<file path="config.mk">
export PLATFORM = ihp-sg13g2
export DESIGN_NAME = sysid_access_ctrl
export DESIGN_NICKNAME = d
export VERILOG_FILES = /design/src/rtl/sysid_access_ctrl.sv
export SDC_FILE = /design/constraint.sdc
export NUM_CORES = 1
export LEC_CHECK = 0
export ABC_AREA = 1
export BUFFER_PORTS_ARGS = -buffer_cell sg13g2_buf_2
export CORE_MARGIN = 25
export CORE_UTILIZATION = 42
export CTS_CLUSTER_DIAMETER = 30
export DETAILED_ROUTE_END_ITERATION = 10
export PLACE_DENSITY_LB_ADDON = 0.12
export SYNTH_ARGS = -nofsm -noshare
export SYNTH_HDL_FRONTEND = slang
export SYNTH_SLANG_ARGS = --single-unit
</file>
<file path="constraint.sdc">
create_clock -name clock -period 1.6 [get_ports clock]
set_clock_uncertainty 0.2 [all_clocks]
set_input_delay 0.16 -clock clock [delete_from_list [all_inputs] [get_ports clock]]
set_output_delay 0.16 -clock clock [all_outputs]
set_load 0.03 [all_outputs]
</file>
<file path="src/rtl/sysid_access_ctrl.sv">
// sysid_access_ctrl: runs an ID/timestamp self-check against the system-ID
// slave, then shares the slave between two read requesters with round-robin
// arbitration and a waitrequest timeout on every read.
module sysid_access_ctrl #(
  parameter logic [31:0] EXPECTED_ID = 32'd2,
  parameter logic [31:0] EXPECTED_TS = 32'd1498981549,
  parameter int unsigned TIMEOUT     = 16,
  parameter int unsigned TO_W        = 5
) (
  input  logic        clock,
  input  logic        reset,
  input  logic        start,
  output logic        avm_address,
  output logic        avm_read,
  input  logic [31:0] avm_readdata,
  input  logic        avm_waitrequest,
  input  logic        req0_read,
  input  logic        req0_address,
  input  logic        req1_read,
  input  logic        req1_address,
  output logic        req0_valid,
  output logic        req1_valid,
  output logic [31:0] rsp_readdata,
  output logic        rsp_err,
  output logic        check_done,
  output logic        id_ok,
  output logic        ts_ok,
  output logic [31:0] id_value,
  output logic [31:0] ts_value,
  output logic        timeout_err
);

  typedef enum logic [2:0] {
    CHK_ID,
    CHK_TS,
    SERVE,
    XFER,
    RESP
  } state_t;

  state_t          state;
  state_t          next_state;
  logic [TO_W-1:0] to_cnt;
  logic            rr_ptr;
  logic            grant;

  logic            stalled;
  logic            read_done;
  logic            read_abort;
  logic            any_req;
  logic            grant_next;
  logic            grant_addr;
  logic            chk_state;

  // Read progress, timeout detection and round-robin selection for this cycle.
  always_comb begin
    stalled    = avm_read && avm_waitrequest;
    read_done  = avm_read && !avm_waitrequest;
    read_abort = stalled && (to_cnt == TO_W'(TIMEOUT - 1));
    any_req    = req0_read || req1_read;
    chk_state  = (state == CHK_ID) || (state == CHK_TS);
    if (req0_read && req1_read) begin
      grant_next = rr_ptr;
    end else begin
      grant_next = req1_read;
    end
    grant_addr = grant_next ? req1_address : req0_address;
  end

  // Next-state logic; a timed-out read advances exactly like a completed one.
  always_comb begin
    next_state = state;
    case (state)
      CHK_ID: if (read_done || read_abort) next_state = CHK_TS;
      CHK_TS: if (read_done || read_abort) next_state = SERVE;
      SERVE: begin
        if (start) begin
          next_state = CHK_ID;
        end else if (any_req) begin
          next_state = XFER;
        end
      end
      XFER:   if (read_done || read_abort) next_state = RESP;
      RESP:   next_state = SERVE;
      default: next_state = CHK_ID;
    endcase
  end

  // State register.
  always_ff @(posedge clock) begin
    if (reset) begin
      state <= CHK_ID;
    end else begin
      state <= next_state;
    end
  end

  // Stall counter, restarted on every state entry.
  always_ff @(posedge clock) begin
    if (reset || (next_state != state)) begin
      to_cnt <= '0;
    end else if (stalled) begin
      to_cnt <= to_cnt + TO_W'(1);
    end
  end

  // Avalon master outputs; a check state entered with the strobe low (after
  // reset or after an aborted ID read) raises it one cycle later.
  always_ff @(posedge clock) begin
    if (reset) begin
      avm_read    <= 1'b0;
      avm_address <= 1'b0;
    end else if (next_state != state) begin
      case (next_state)
        CHK_ID: begin
          avm_read    <= 1'b1;
          avm_address <= 1'b0;
        end
        CHK_TS: begin
          avm_read    <= !read_abort;
          avm_address <= 1'b1;
        end
        XFER: begin
          avm_read    <= 1'b1;
          avm_address <= grant_addr;
        end
        default: avm_read <= 1'b0;
      endcase
    end else if (chk_state && !avm_read) begin
      avm_read <= 1'b1;
    end
  end

  // Check results: capture, compare, and clear when a re-check is requested.
  always_ff @(posedge clock) begin
    if (reset) begin
      check_done  <= 1'b0;
      id_ok       <= 1'b0;
      ts_ok       <= 1'b0;
      id_value    <= '0;
      ts_value    <= '0;
      timeout_err <= 1'b0;
    end else begin
      if (state == CHK_ID) begin
        if (read_done) begin
          id_value <= avm_readdata;
          id_ok    <= (avm_readdata == EXPECTED_ID);
        end else if (read_abort) begin
          id_value    <= '0;
          id_ok       <= 1'b0;
          timeout_err <= 1'b1;
        end
      end
      if (state == CHK_TS) begin
        if (read_done) begin
          ts_value   <= avm_readdata;
          ts_ok      <= (avm_readdata == EXPECTED_TS);
          check_done <= 1'b1;
        end else if (read_abort) begin
          ts_value    <= '0;
          ts_ok       <= 1'b0;
          timeout_err <= 1'b1;
          check_done  <= 1'b1;
        end
      end
      if ((state == SERVE) && start) begin
        check_done  <= 1'b0;
        id_ok       <= 1'b0;
        ts_ok       <= 1'b0;
        timeout_err <= 1'b0;
      end
    end
  end

  // Arbitration, response capture and the one-cycle valid pulses.
  always_ff @(posedge clock) begin
    if (reset) begin
      rr_ptr       <= 1'b0;
      grant        <= 1'b0;
      req0_valid   <= 1'b0;
      req1_valid   <= 1'b0;
      rsp_readdata <= '0;
      rsp_err      <= 1'b0;
    end else begin
      req0_valid <= 1'b0;
      req1_valid <= 1'b0;
      if ((state == SERVE) && !start && any_req) begin
        grant <= grant_next;
      end
      if (state == XFER) begin
        if (read_done) begin
          rsp_readdata <= avm_readdata;
          rsp_err      <= 1'b0;
          req0_valid   <= !grant;
          req1_valid   <= grant;
        end else if (read_abort) begin
          rsp_readdata <= '0;
          rsp_err      <= 1'b1;
          req0_valid   <= !grant;
          req1_valid   <= grant;
        end
      end
      if (state == RESP) begin
        rr_ptr <= !grant;
      end
    end
  end

endmodule

</file>
==> results of run 1 <==
==> power by group <==
group	total (mW)	internal [mW]	switching, mW
Sequential	4.06	4.02	0.0342
Clock	4.17	2.98	1.19
Combinational	0.658	0.240	0.418
==> through the flow <==
step	total power, mW	cells	hold WS, ns	util (%)	cell area, um2
global route	9.17	994	0.0951	64.1	14200
CTS	8.91	993	0.0455	64.0	14100
global placement	4.66	889	0.0818	53.7	11900
detailed placement	4.67	889	0.0849	53.7	11900
floorplan	4.42	719	0.0642	-	10400
finish	8.89	994	0.0657	64.1	14200
==> layout by cell type, fill, tap and decap left out, types with 5 or more instances in the layout <==
| cell | netlist | routed |
|---|---|---|
| a21oi_1 | 102 | 102 |
| buf_1 | 29 | 46 |
| buf_16 | 0 | 16 |
| buf_2 | 5 | 159 |
| buf_8 | 1 | 34 |
| dfrbpq_1 | 115 | 114 |
| dlygate4sd3_1 | 0 | 41 |
| inv_1 | 32 | 45 |
| nand2_1 | 201 | 201 |
| nand3_1 | 17 | 17 |
| nor2_1 | 41 | 40 |
| nor2b_1 | 19 | 17 |
| nor3_1 | 10 | 9 |
| nor4_1 | 9 | 9 |
| o21ai_1 | 5 | 5 |
| tiehi | 1 | 115 |
==> registers in the layout, indices dropped and copies added, names as in the netlist <==
name	cells
check_done	1
timeout_err	1
grant	1
rr_ptr	1
req1_valid	1
rsp_err	1
avm_read	1
ts_ok	1
avm_address	1
rsp_readdata	32
id_value	32
to_cnt	5
id_ok	1
ts_value	32
req0_valid	1
state	3
==> cells by family after synthesis <==
family / count (synthesis) / synth area share (%)
AND/OR/NAND/NOR: 306 / 24.9
buffers and inverters: 70 / 4.99
XOR/XNOR: 1 / 0.152
other: 1 / 0.0762
flip-flops: 115 / 59.1
AO/OA/AOI/OAI: 112 / 10.8
==> per-layer routing <==
metal   GRT usage, %  vias up  share of wire (%)
Metal5             0        -              0.052
Metal3          13.6       80                 44
Metal1             -     2713                  -
Metal2          21.0     2339                 54
Metal4             0        4                1.7
==> layout make-up <==
cell class                 count  area, um2  area share [%]
timing repair buffer         248       2480            17.5
inverter                      35        196            1.38
clock buffer                  49       1500            10.6
sequential                   115       5640            39.8
tie                          115        835            5.90
multi-input combinational    419       3430            24.2
clock inverter                13       70.8           0.500
==> worst min path at each step <==
stage	endpoint	slack [ns]	depth (start not counted)	startpoint
final	state[0]$_SDFF_PP0_	0.07	5	req0_read
after global routing	avm_read$_SDFFE_PP0P_	0.1	6	req0_read
after CTS	avm_read$_SDFFE_PP0P_	0.05	6	req0_read
after detailed placement	timeout_err$_SDFF_PP0_	0.08	2	timeout_err$_SDFF_PP0_
after global placement	avm_address$_SDFFE_PP0P_	0.08	2	avm_address$_SDFFE_PP0P_
after floorplan	req0_valid$_SDFF_PP0_	0.06	1	grant$_SDFFE_PP0P_
==> critical path, delay by kind of cell <==
| kind | cells | cell delay (ns) |
|---|---|---|
| buffers and inverters | 4 | 0.67 |
| and+or+nand+nor | 7 | 0.60 |
| AOI/OAI and AO/OA | 1 | 0.11 |
==> timing repair <==
| action | CTS | global route |
|---|---|---|
| cloned | 0 | 0 |
| gates resized for setup | 0 | 9 |
| setup endpoints to repair | 1 | 79 |
| hold buffers | 41 | 0 |
| setup buffers | 1 | 1 |
| hold endpoints to repair | 114 | 0 |
==> flow_metrics.tcl, run 1 <==
set metrics [dict create \
    status "finished, violations left" \
    failed_checks "max-fanout violations" \
    final_min_period_over_clock_period_pct 94.6 \
    post_synth_cell_types 24 \
    clock.fmax_mhz 660 \
    syn-cell-area_um2 9530 \
    remaining_drc_errors 0 \
    drive_gt1_share_pct 22.2 \
    insertion_delay_ns 0.37 \
    cts-root-to-sink-buffers 3 \
    synth_seq_area_share_pct 59.1 \
    path_max_fanout 5 \
    peakVddDrop_v 0.00946 \
    synthMostInstantiatedCell "nand2_1" \
    cts-root-buf "buf_8" \
    crit_required_ns 1.63 \
    critPathKind "in2reg" \
    firstDrtPassIters 4 \
    detailroute.wirelength.metal4_um 425 \
    gp_congestion 0.553 \
    synth-seq-cells 115 \
    die_width_um 201 \
    initial_core_util_pct 43.2 \
    syn_to_final_growth_pct 48.6 \
    clock_tree.htree_level_count 5 \
    wire_length_of_the_first_global_routing_pass_um 37500 \
    grt_start_max_net_pins 17 \
    dieHeight_um 201 \
    detail_route.iter0.violations 295 \
    floorplan.die_area_um2 40300 \
    netlist.area_leader.share_pct 59.1 \
    crit_path_end_kind "flop" \
    post-route-worst-setup-slack_ns 0.0858 \
    critPathLaunchType "input port" \
    placement.io_buffers 144 \
    cell_rows 39 \
    avgViaCountPerCell 5.17 \
    metal3_length_um 11200 \
    critical_path.cell_chain "dlygate4sd3_1 -> buf_2 -> nand2_2 -> nor2_2 -> nand3_1 -> buf_2 -> nand3_1 -> nand3_1 -> a21oi_2 -> nand3_1 -> buf_4 -> nor3_1" \
    globalRoute.totalOverflow 0 \
    drv_fanout 1 \
    library_cell_with_the_largest_summed_area_after_synthesis "dfrbpq_1" \
    final_hold_vios 0 \
    endpoint "to_cnt[2]$_SDFFE_PP0P_" \
    setup_total_negative_slack_ns 0 \
    number_of_antenna_violations_at_the_first_check_in_global_routing 0 \
    critical_path.max_stage_delay_ns 0.35 \
    detailed_place_hpwl_um 19600 \
    core-area_um2 22100 \
    number_of_clock_sinks 115 \
    grt_pass1_vias 5393 \
    synth_warnings 1 \
    power_density_nw_per_um2 628 \
    critical_path.reg2reg.startpoint "state[0]$_SDFF_PP0_" \
    min-delay-path-class "in2reg" \
    syn-mean-instance-area_um2 15.8 \
    critical_path_arrival_ns 1.54 \
    clock_tree_from_tritoncts "done" \
    timing_max_transition_violations_final 0 \
    wl_metal2_um 13500 \
    rsz0062_at_grt "true" \
    rrSetupSlack_ns 0.11 \
    num-nets-final 1023 \
    post_drt_wl_per_cell_um 25.3 \
    pre_cts_ws_ns -0.00373 \
    crit_slowest_cell "dlygate4sd3_1" \
    synth_cells 605 \
    global_route_usage_over_all_layers_pct 8.45 \
    reg2reg_depth 7 \
    r2r_end "grant$_SDFFE_PP0P_" \
    leakagePower_nw 585 \
    detailroute.via_count 5136 \
    boundaryPins 145 \
    timing.critical_path.mode_cell "nand3_1" \
    final_antenna_net_count 0 \
    clk_pin_slew_worst_paths_ns 0.02 \
    max_slew_margin_pct 87.1 \
    crit_start "avm_waitrequest" \
    tap-cell-count 0 \
    synth.area.top_cells "dfrbpq_1, nand2_1, a21oi_1" \
    cts-buffers-inserted 49 \
    setup_violations 0 \
    number_of_max_capacitance_violations_reported 0 \
    fillerInstances 1166 \
    worst_pin_slew_ns 0.323 \
    diodes 0 \
    synthFlopType "dfrbpq_1" \
    synth_top_cells_by_count "nand2_1, dfrbpq_1, a21oi_1, nor2_1, inv_1" \
    finalCriticalPeriod_ns 1.51 \
    routed_wl_um 25200 \
]
Power figures use the tool's default switching activity.
==> inputs of run 2 (changes only) <==
--- a/config.mk
+++ b/config.mk
@@ -7,7 +7,6 @@
 export LEC_CHECK = 0
 export ABC_AREA = 1
 export BUFFER_PORTS_ARGS = -buffer_cell sg13g2_buf_2
-export CORE_MARGIN = 25
 export CORE_UTILIZATION = 42
 export CTS_CLUSTER_DIAMETER = 30
 export DETAILED_ROUTE_END_ITERATION = 10
==> constraint.sdc (replaced) <==
create_clock -name clock -period 1.6 [get_ports clock]
set_clock_uncertainty 0.2 [all_clocks]
set_input_delay 0.16 -clock clock [delete_from_list [all_inputs] [get_ports clock]]
set_output_delay 0.16 -clock clock [all_outputs]
set_load 0.1 [all_outputs]
==> run 2 against run 1 <==
  * The flow still finishes with violations (max-fanout violations)
  * Highest routed layer is now Metal4
  * Sequential share of layout area is essentially flat
  * Largest cell class unchanged
  * Register-to-register slack hardly changed
  * Critical path depth stayed put
  * Fmax shrank 0.55%
  * Design area about the same
  * Non-clock buffer count is 2 lower
  * Combinational power grew 30%
  * Hold slack lost 0.015 ns
  * Final cell count decreased by 0.20%
==> flow_metrics.tcl, run 2 (synthesis gave the netlist of run 1 again) <==
set metrics [dict create \
    die_width_um 186 \
    min-delay-path-class "in2reg" \
    max_slew_margin_pct 87.4 \
    failed_checks "max-fanout violations" \
    peakVddDrop_v 0.0183 \
    final_min_period_over_clock_period_pct 95.2 \
    initial_core_util_pct 43.0 \
    cts-root-buf "buf_8" \
    rsz0062_at_grt "true" \
    power_density_nw_per_um2 640 \
    path_max_fanout 5 \
    biggestRegsByFlops "id_value (32), rsp_readdata (32), ts_value (32)" \
    post-route-worst-setup-slack_ns 0.0774 \
    detailed_place_hpwl_um 18300 \
    fillerInstances 1190 \
    avgViaCountPerCell 5.14 \
    final_antenna_net_count 0 \
    leakagePower_nw 583 \
    mostFrequentLayoutCell "nand2_1" \
    tap-cell-count 0 \
    pre_cts_ws_ns 0.00797 \
    finalCriticalPeriod_ns 1.52 \
    routed_wl_um 23700 \
    insertion_delay_ns 0.37 \
    most-common-layout-cells "nand2_1, buf_2, tiehi" \
    drv_fanout 1 \
    postPlaceCellArea_um2 11900 \
    diodes 0 \
    number_of_clock_sinks 115 \
    clk_pin_slew_worst_paths_ns 0.02 \
    syn_to_final_growth_pct 48.7 \
    critPathLaunchType "input port" \
    grt_pass1_vias 5302 \
    firstDrtPassIters 4 \
    boundaryPins 145 \
    cts-root-to-sink-buffers 3 \
    grt_start_max_net_pins 17 \
    total_power_mw 9.07 \
    clock_tree.htree_level_count 5 \
    placement.io_buffers 144 \
    crit_path_end_kind "flop" \
    post_drt_wl_per_cell_um 23.9 \
    wire_length_of_the_first_global_routing_pass_um 36500 \
    critPathKind "in2reg" \
    status "finished, violations left" \
    finalInstanceArea_um2 14200 \
    worst_pin_slew_ns 0.315 \
    setup_violations 0 \
    floorplan.die_area_um2 34500 \
    number_of_max_capacitance_violations_reported 0 \
    timing_max_transition_violations_final 0 \
    final_hold_vios 0 \
    global_route_usage_over_all_layers_pct 9.39 \
    setup_total_negative_slack_ns 0 \
    globalRoute.totalOverflow 0 \
    dieHeight_um 186 \
    detail_route.iter0.violations 263 \
    critical_path_arrival_ns 1.56 \
    remaining_drc_errors 0 \
    clock_tree_from_tritoncts "done" \
    detailroute.via_count 5103 \
    clock.fmax_mhz 657 \
    whs_ns 0.0506 \
    crit_required_ns 1.63 \
    number_of_antenna_violations_at_the_first_check_in_global_routing 0 \
    drive_gt1_share_pct 22.8 \
    cell_rows 39 \
    num-nets-final 1021 \
    cts-buffers-inserted 49 \
    gp_congestion 0.529 \
    core-area_um2 22100 \
]
-- run 2: what timing repair did --
action / CTS / global route
endpoints found under the setup margin: 0 / 93
setup buffers: 0 / 3
endpoints found under the hold margin: 115 / 0
resized for setup: 0 / 13
hold buffers: 39 / 0
-- run 2: layer usage --
metal / routed length [um] / vias up / track usage (%)
Metal4: 377 / 0 / 0.156
Metal1: - / 2714 / -
Metal5: 0 / - / 0
Metal2: 13000 / 2313 / 23.7
Metal3: 10300 / 76 / 14.7
-- run 2: worst paths after layout --
| kind | from | end | slack (ns) | cells past startpoint |
|---|---|---|---|---|
| worst max-delay path | avm_waitrequest | to_cnt[1]$_SDFFE_PP0P_ | 0.08 | 12 |
| worst min-delay path | req1_read | state[0]$_SDFF_PP0_ | 0.05 | 5 |
| worst max register to register | state[0]$_SDFF_PP0_ | grant$_SDFFE_PP0P_ | 0.10 | 7 |
| worst min register to register | avm_address$_SDFFE_PP0P_ | avm_address$_SDFFE_PP0P_ | 0.10 | 2 |
-- run 2: per-stage QoR --
step	utilization, %	instances
after floorplan	-	719
after global placement	53.7	888
after detailed placement	53.7	888
after CTS	63.7	989
after global routing	64.0	992
final	64.0	992
-- run 2: area by class of cell --
class / instances / area [um2] / area share, %
Sequential cell: 115 / 5640 / 39.8
Timing Repair Buffer: 246 / 2480 / 17.5
Clock buffer: 49 / 1500 / 10.6
Inverter: 35 / 200 / 1.41
Clock inverter: 13 / 70.8 / 0.499
Multi-Input combinational cell: 419 / 3440 / 24.3
Tie cell: 115 / 835 / 5.89
-- run 2: power breakdown --
part           internal, mW  total (mW)  switching, mW
clock network          2.98        4.15           1.17
logic                 0.237       0.855          0.618
registers              4.02        4.06         0.0356
total                  7.24        9.07           1.82
-- run 2: critical path, cell delays in order --
cell and delay (ns):
dlygate4sd3_1 0.34, buf_2 0.09, nand2_2 0.06, nor2_2 0.08, nand3_1 0.15, buf_1 0.10, nand3_1 0.06, nand4_1 0.10
nand2_1 0.09, nand3_1 0.11, buf_2 0.12, nor3_1 0.08
==> inputs of run 3 (changes only) <==
==> constraint.sdc (replaced) <==
create_clock -name clock -period 1.45 [get_ports clock]
set_clock_uncertainty 0.2 [all_clocks]
set_input_delay 0.145 -clock clock [delete_from_list [all_inputs] [get_ports clock]]
set_output_delay 0.145 -clock clock [all_outputs]
set_load 0.1 [all_outputs]
==> run 3 against run 2 <==
  * The flow finishes with violations (max-fanout violations, negative setup slack)
  * Flip-flop and latch count did not move
  * Global-route usage rose by 0.28 points
  * Hold slack better by 0.042 ns
  * Critical path depth rose by 2
  * Largest power group unchanged
  * Combinational power rose by 31%
==> flow_metrics.tcl, run 3 (synthesis gave the netlist of run 1 again) <==
set metrics [dict create \
    number_of_clock_sinks 115 \
    power_density_nw_per_um2 645 \
    min-delay-path-class "reg2reg" \
    clk_pin_slew_worst_paths_ns 0.02 \
    setup_total_negative_slack_ns -0.794 \
    setup_violations 39 \
    clock.fmax_mhz 657 \
    insertion_delay_ns 0.37 \
    dieHeight_um 186 \
    leakagePower_nw 526 \
    wire_length_of_the_first_global_routing_pass_um 37600 \
    grt_start_max_net_pins 17 \
    failed_checks "max-fanout violations, negative setup slack" \
    drive_gt1_share_pct 35.9 \
    syn_to_final_growth_pct 66.3 \
    critical_path_arrival_ns 1.56 \
    final_antenna_net_count 0 \
    final_hold_vios 0 \
    num-nets-final 1068 \
    critPathLaunchType "input port" \
    tap-cell-count 0 \
    cp_num_buf_inv 5 \
    gp_congestion 0.526 \
    cell_rows 39 \
    globalRoute.totalOverflow 0 \
    cts-root-to-sink-buffers 3 \
    firstDrtPassIters 4 \
    number_of_antenna_violations_at_the_first_check_in_global_routing 0 \
    detailroute.wirelength.metal4_um 673 \
    number_of_max_capacitance_violations_reported 0 \
    crit_path_end_kind "flop" \
    detail_route.iter0.violations 316 \
    placement.io_buffers 144 \
    routed_wl_um 25800 \
    critPathKind "in2reg" \
    initial_core_util_pct 43.0 \
    most-common-layout-cells "buf_2, nand2_1, tiehi" \
    path_max_fanout 3 \
    diodes 0 \
    cts-buffers-inserted 49 \
    finalCriticalPeriod_ns 1.52 \
    timing_max_transition_violations_final 0 \
    critical_path.max_stage_delay_ns 0.38 \
    remaining_drc_errors 0 \
    critical_path.cell_chain "buf_2 -> dlygate4sd3_1 -> nand2_2 -> nor2_2 -> nand3_1 -> buf_1 -> nand2_2 -> nand2b_2 -> buf_1 -> nand3_1 -> buf_2 -> o21ai_1 -> nand3_1 -> a21oi_1" \
    post-route-worst-setup-slack_ns -0.0730 \
    biggestRegsByFlops "id_value (32), rsp_readdata (32), ts_value (32)" \
    total_power_mw 10.2 \
    floorplan.die_area_um2 34500 \
    boundaryPins 145 \
    grt_pass1_vias 5624 \
    worst_pin_slew_ns 0.264 \
    mostFrequentLayoutCell "buf_2" \
    rsz0062_at_grt "true" \
    clock_tree.htree_level_count 5 \
    cts-root-buf "buf_8" \
    die_width_um 186 \
    post_drt_wl_per_cell_um 24.9 \
    crit_slowest_cell "dlygate4sd3_1" \
    peakVddDrop_v 0.00839 \
    detailed_place_hpwl_um 18700 \
    final_min_period_over_clock_period_pct 105 \
    timing.critical_path.mode_cell "nand3_1" \
    crit_required_ns 1.49 \
    metal3_length_um 11000 \
    detailroute.via_count 5367 \
    core-area_um2 22100 \
    wl_metal2_um 14100 \
    dominant_delay_contributor_by_cell_family_on_the_critical_path "buffers and inverters" \
    avgViaCountPerCell 5.17 \
    global_route_usage_over_all_layers_pct 9.67 \
    max_slew_margin_pct 89.5 \
    drv_fanout 1 \
    status "finished, violations left" \
    clock_tree_from_tritoncts "done" \
]
## run 3: cell types whose count changed in the layout (fill, tap and decap cells not counted), moves of 13 or more
cell and change:
nand2_1 -67, nand2_2 +67, a21oi_1 -38, a21oi_2 +38
buf_1 +21, buf_8 +15, buf_16 +13
## run 3: area by class of cell
cell class	instances	area, um2
fillers	1020	6300
inverters	35	229
clock buffers	49	1500
multi-input cells	419	3980
clock inverters	13	70.8
flip-flops and latches	115	5640
tie cells	115	835
repair buffers	293	3600
## run 3: through the flow
stage	util, %	cells	setup WS [ns]	hold slack [ns]	cell area (um2)
6_report	71.6	1039	-0.0730	0.0924	15800
5_1_grt	71.6	1039	-0.196	0.105	15800
4_1_cts	65.4	1016	0.00136	0.0827	14500
3_5_place_dp	55.1	910	-0.0398	0.0774	12200
3_3_place_gp	55.1	910	-0.0160	0.0789	12200
2_1_floorplan	-	719	-0.124	0.0630	10400
## run 3: what timing repair did
action	4_1_cts	5_1_grt
setup endpoints to repair	27	102
setup buffers	2	25
hold endpoints to repair	112	0
hold buffers	42	0
pin swaps	3	42
resized for setup	5	188
## run 3: path summary, 6_finish.rpt
check	start	endpoint	slack [ns]	cells past startpoint
min reg2reg	avm_address$_SDFFE_PP0P_	avm_address$_SDFFE_PP0P_	0.09	2
max	avm_waitrequest	avm_read$_SDFFE_PP0P_	-0.07	14
min	avm_address$_SDFFE_PP0P_	avm_address$_SDFFE_PP0P_	0.09	2
max reg2reg	to_cnt[1]$_SDFFE_PP0P_	avm_address$_SDFFE_PP0P_	-0.06	13
## run 3: power by group
part,internal [mW],switching [mW]
Combinational,0.377,0.747
Clock,3.29,1.33
Sequential,4.44,0.0375
Total,8.11,2.12
## run 3: tightest hold or removal path, stage by stage, from the launching register on
cell and delay, ns:
dfrbpq_1 0.17, nand3_1 0.04, nand2_1 0.04
## run 3: per-layer routing
| layer | up-vias | share of wire (%) | GRT usage [%] |
|---|---|---|---|
| Metal2 | 2443 | 55 | 23.7 |
| Metal1 | 2811 | - | - |
| Metal5 | - | 0 | 0 |
| Metal3 | 113 | 43 | 15.5 |
| Metal4 | 0 | 2.6 | 0.299 |
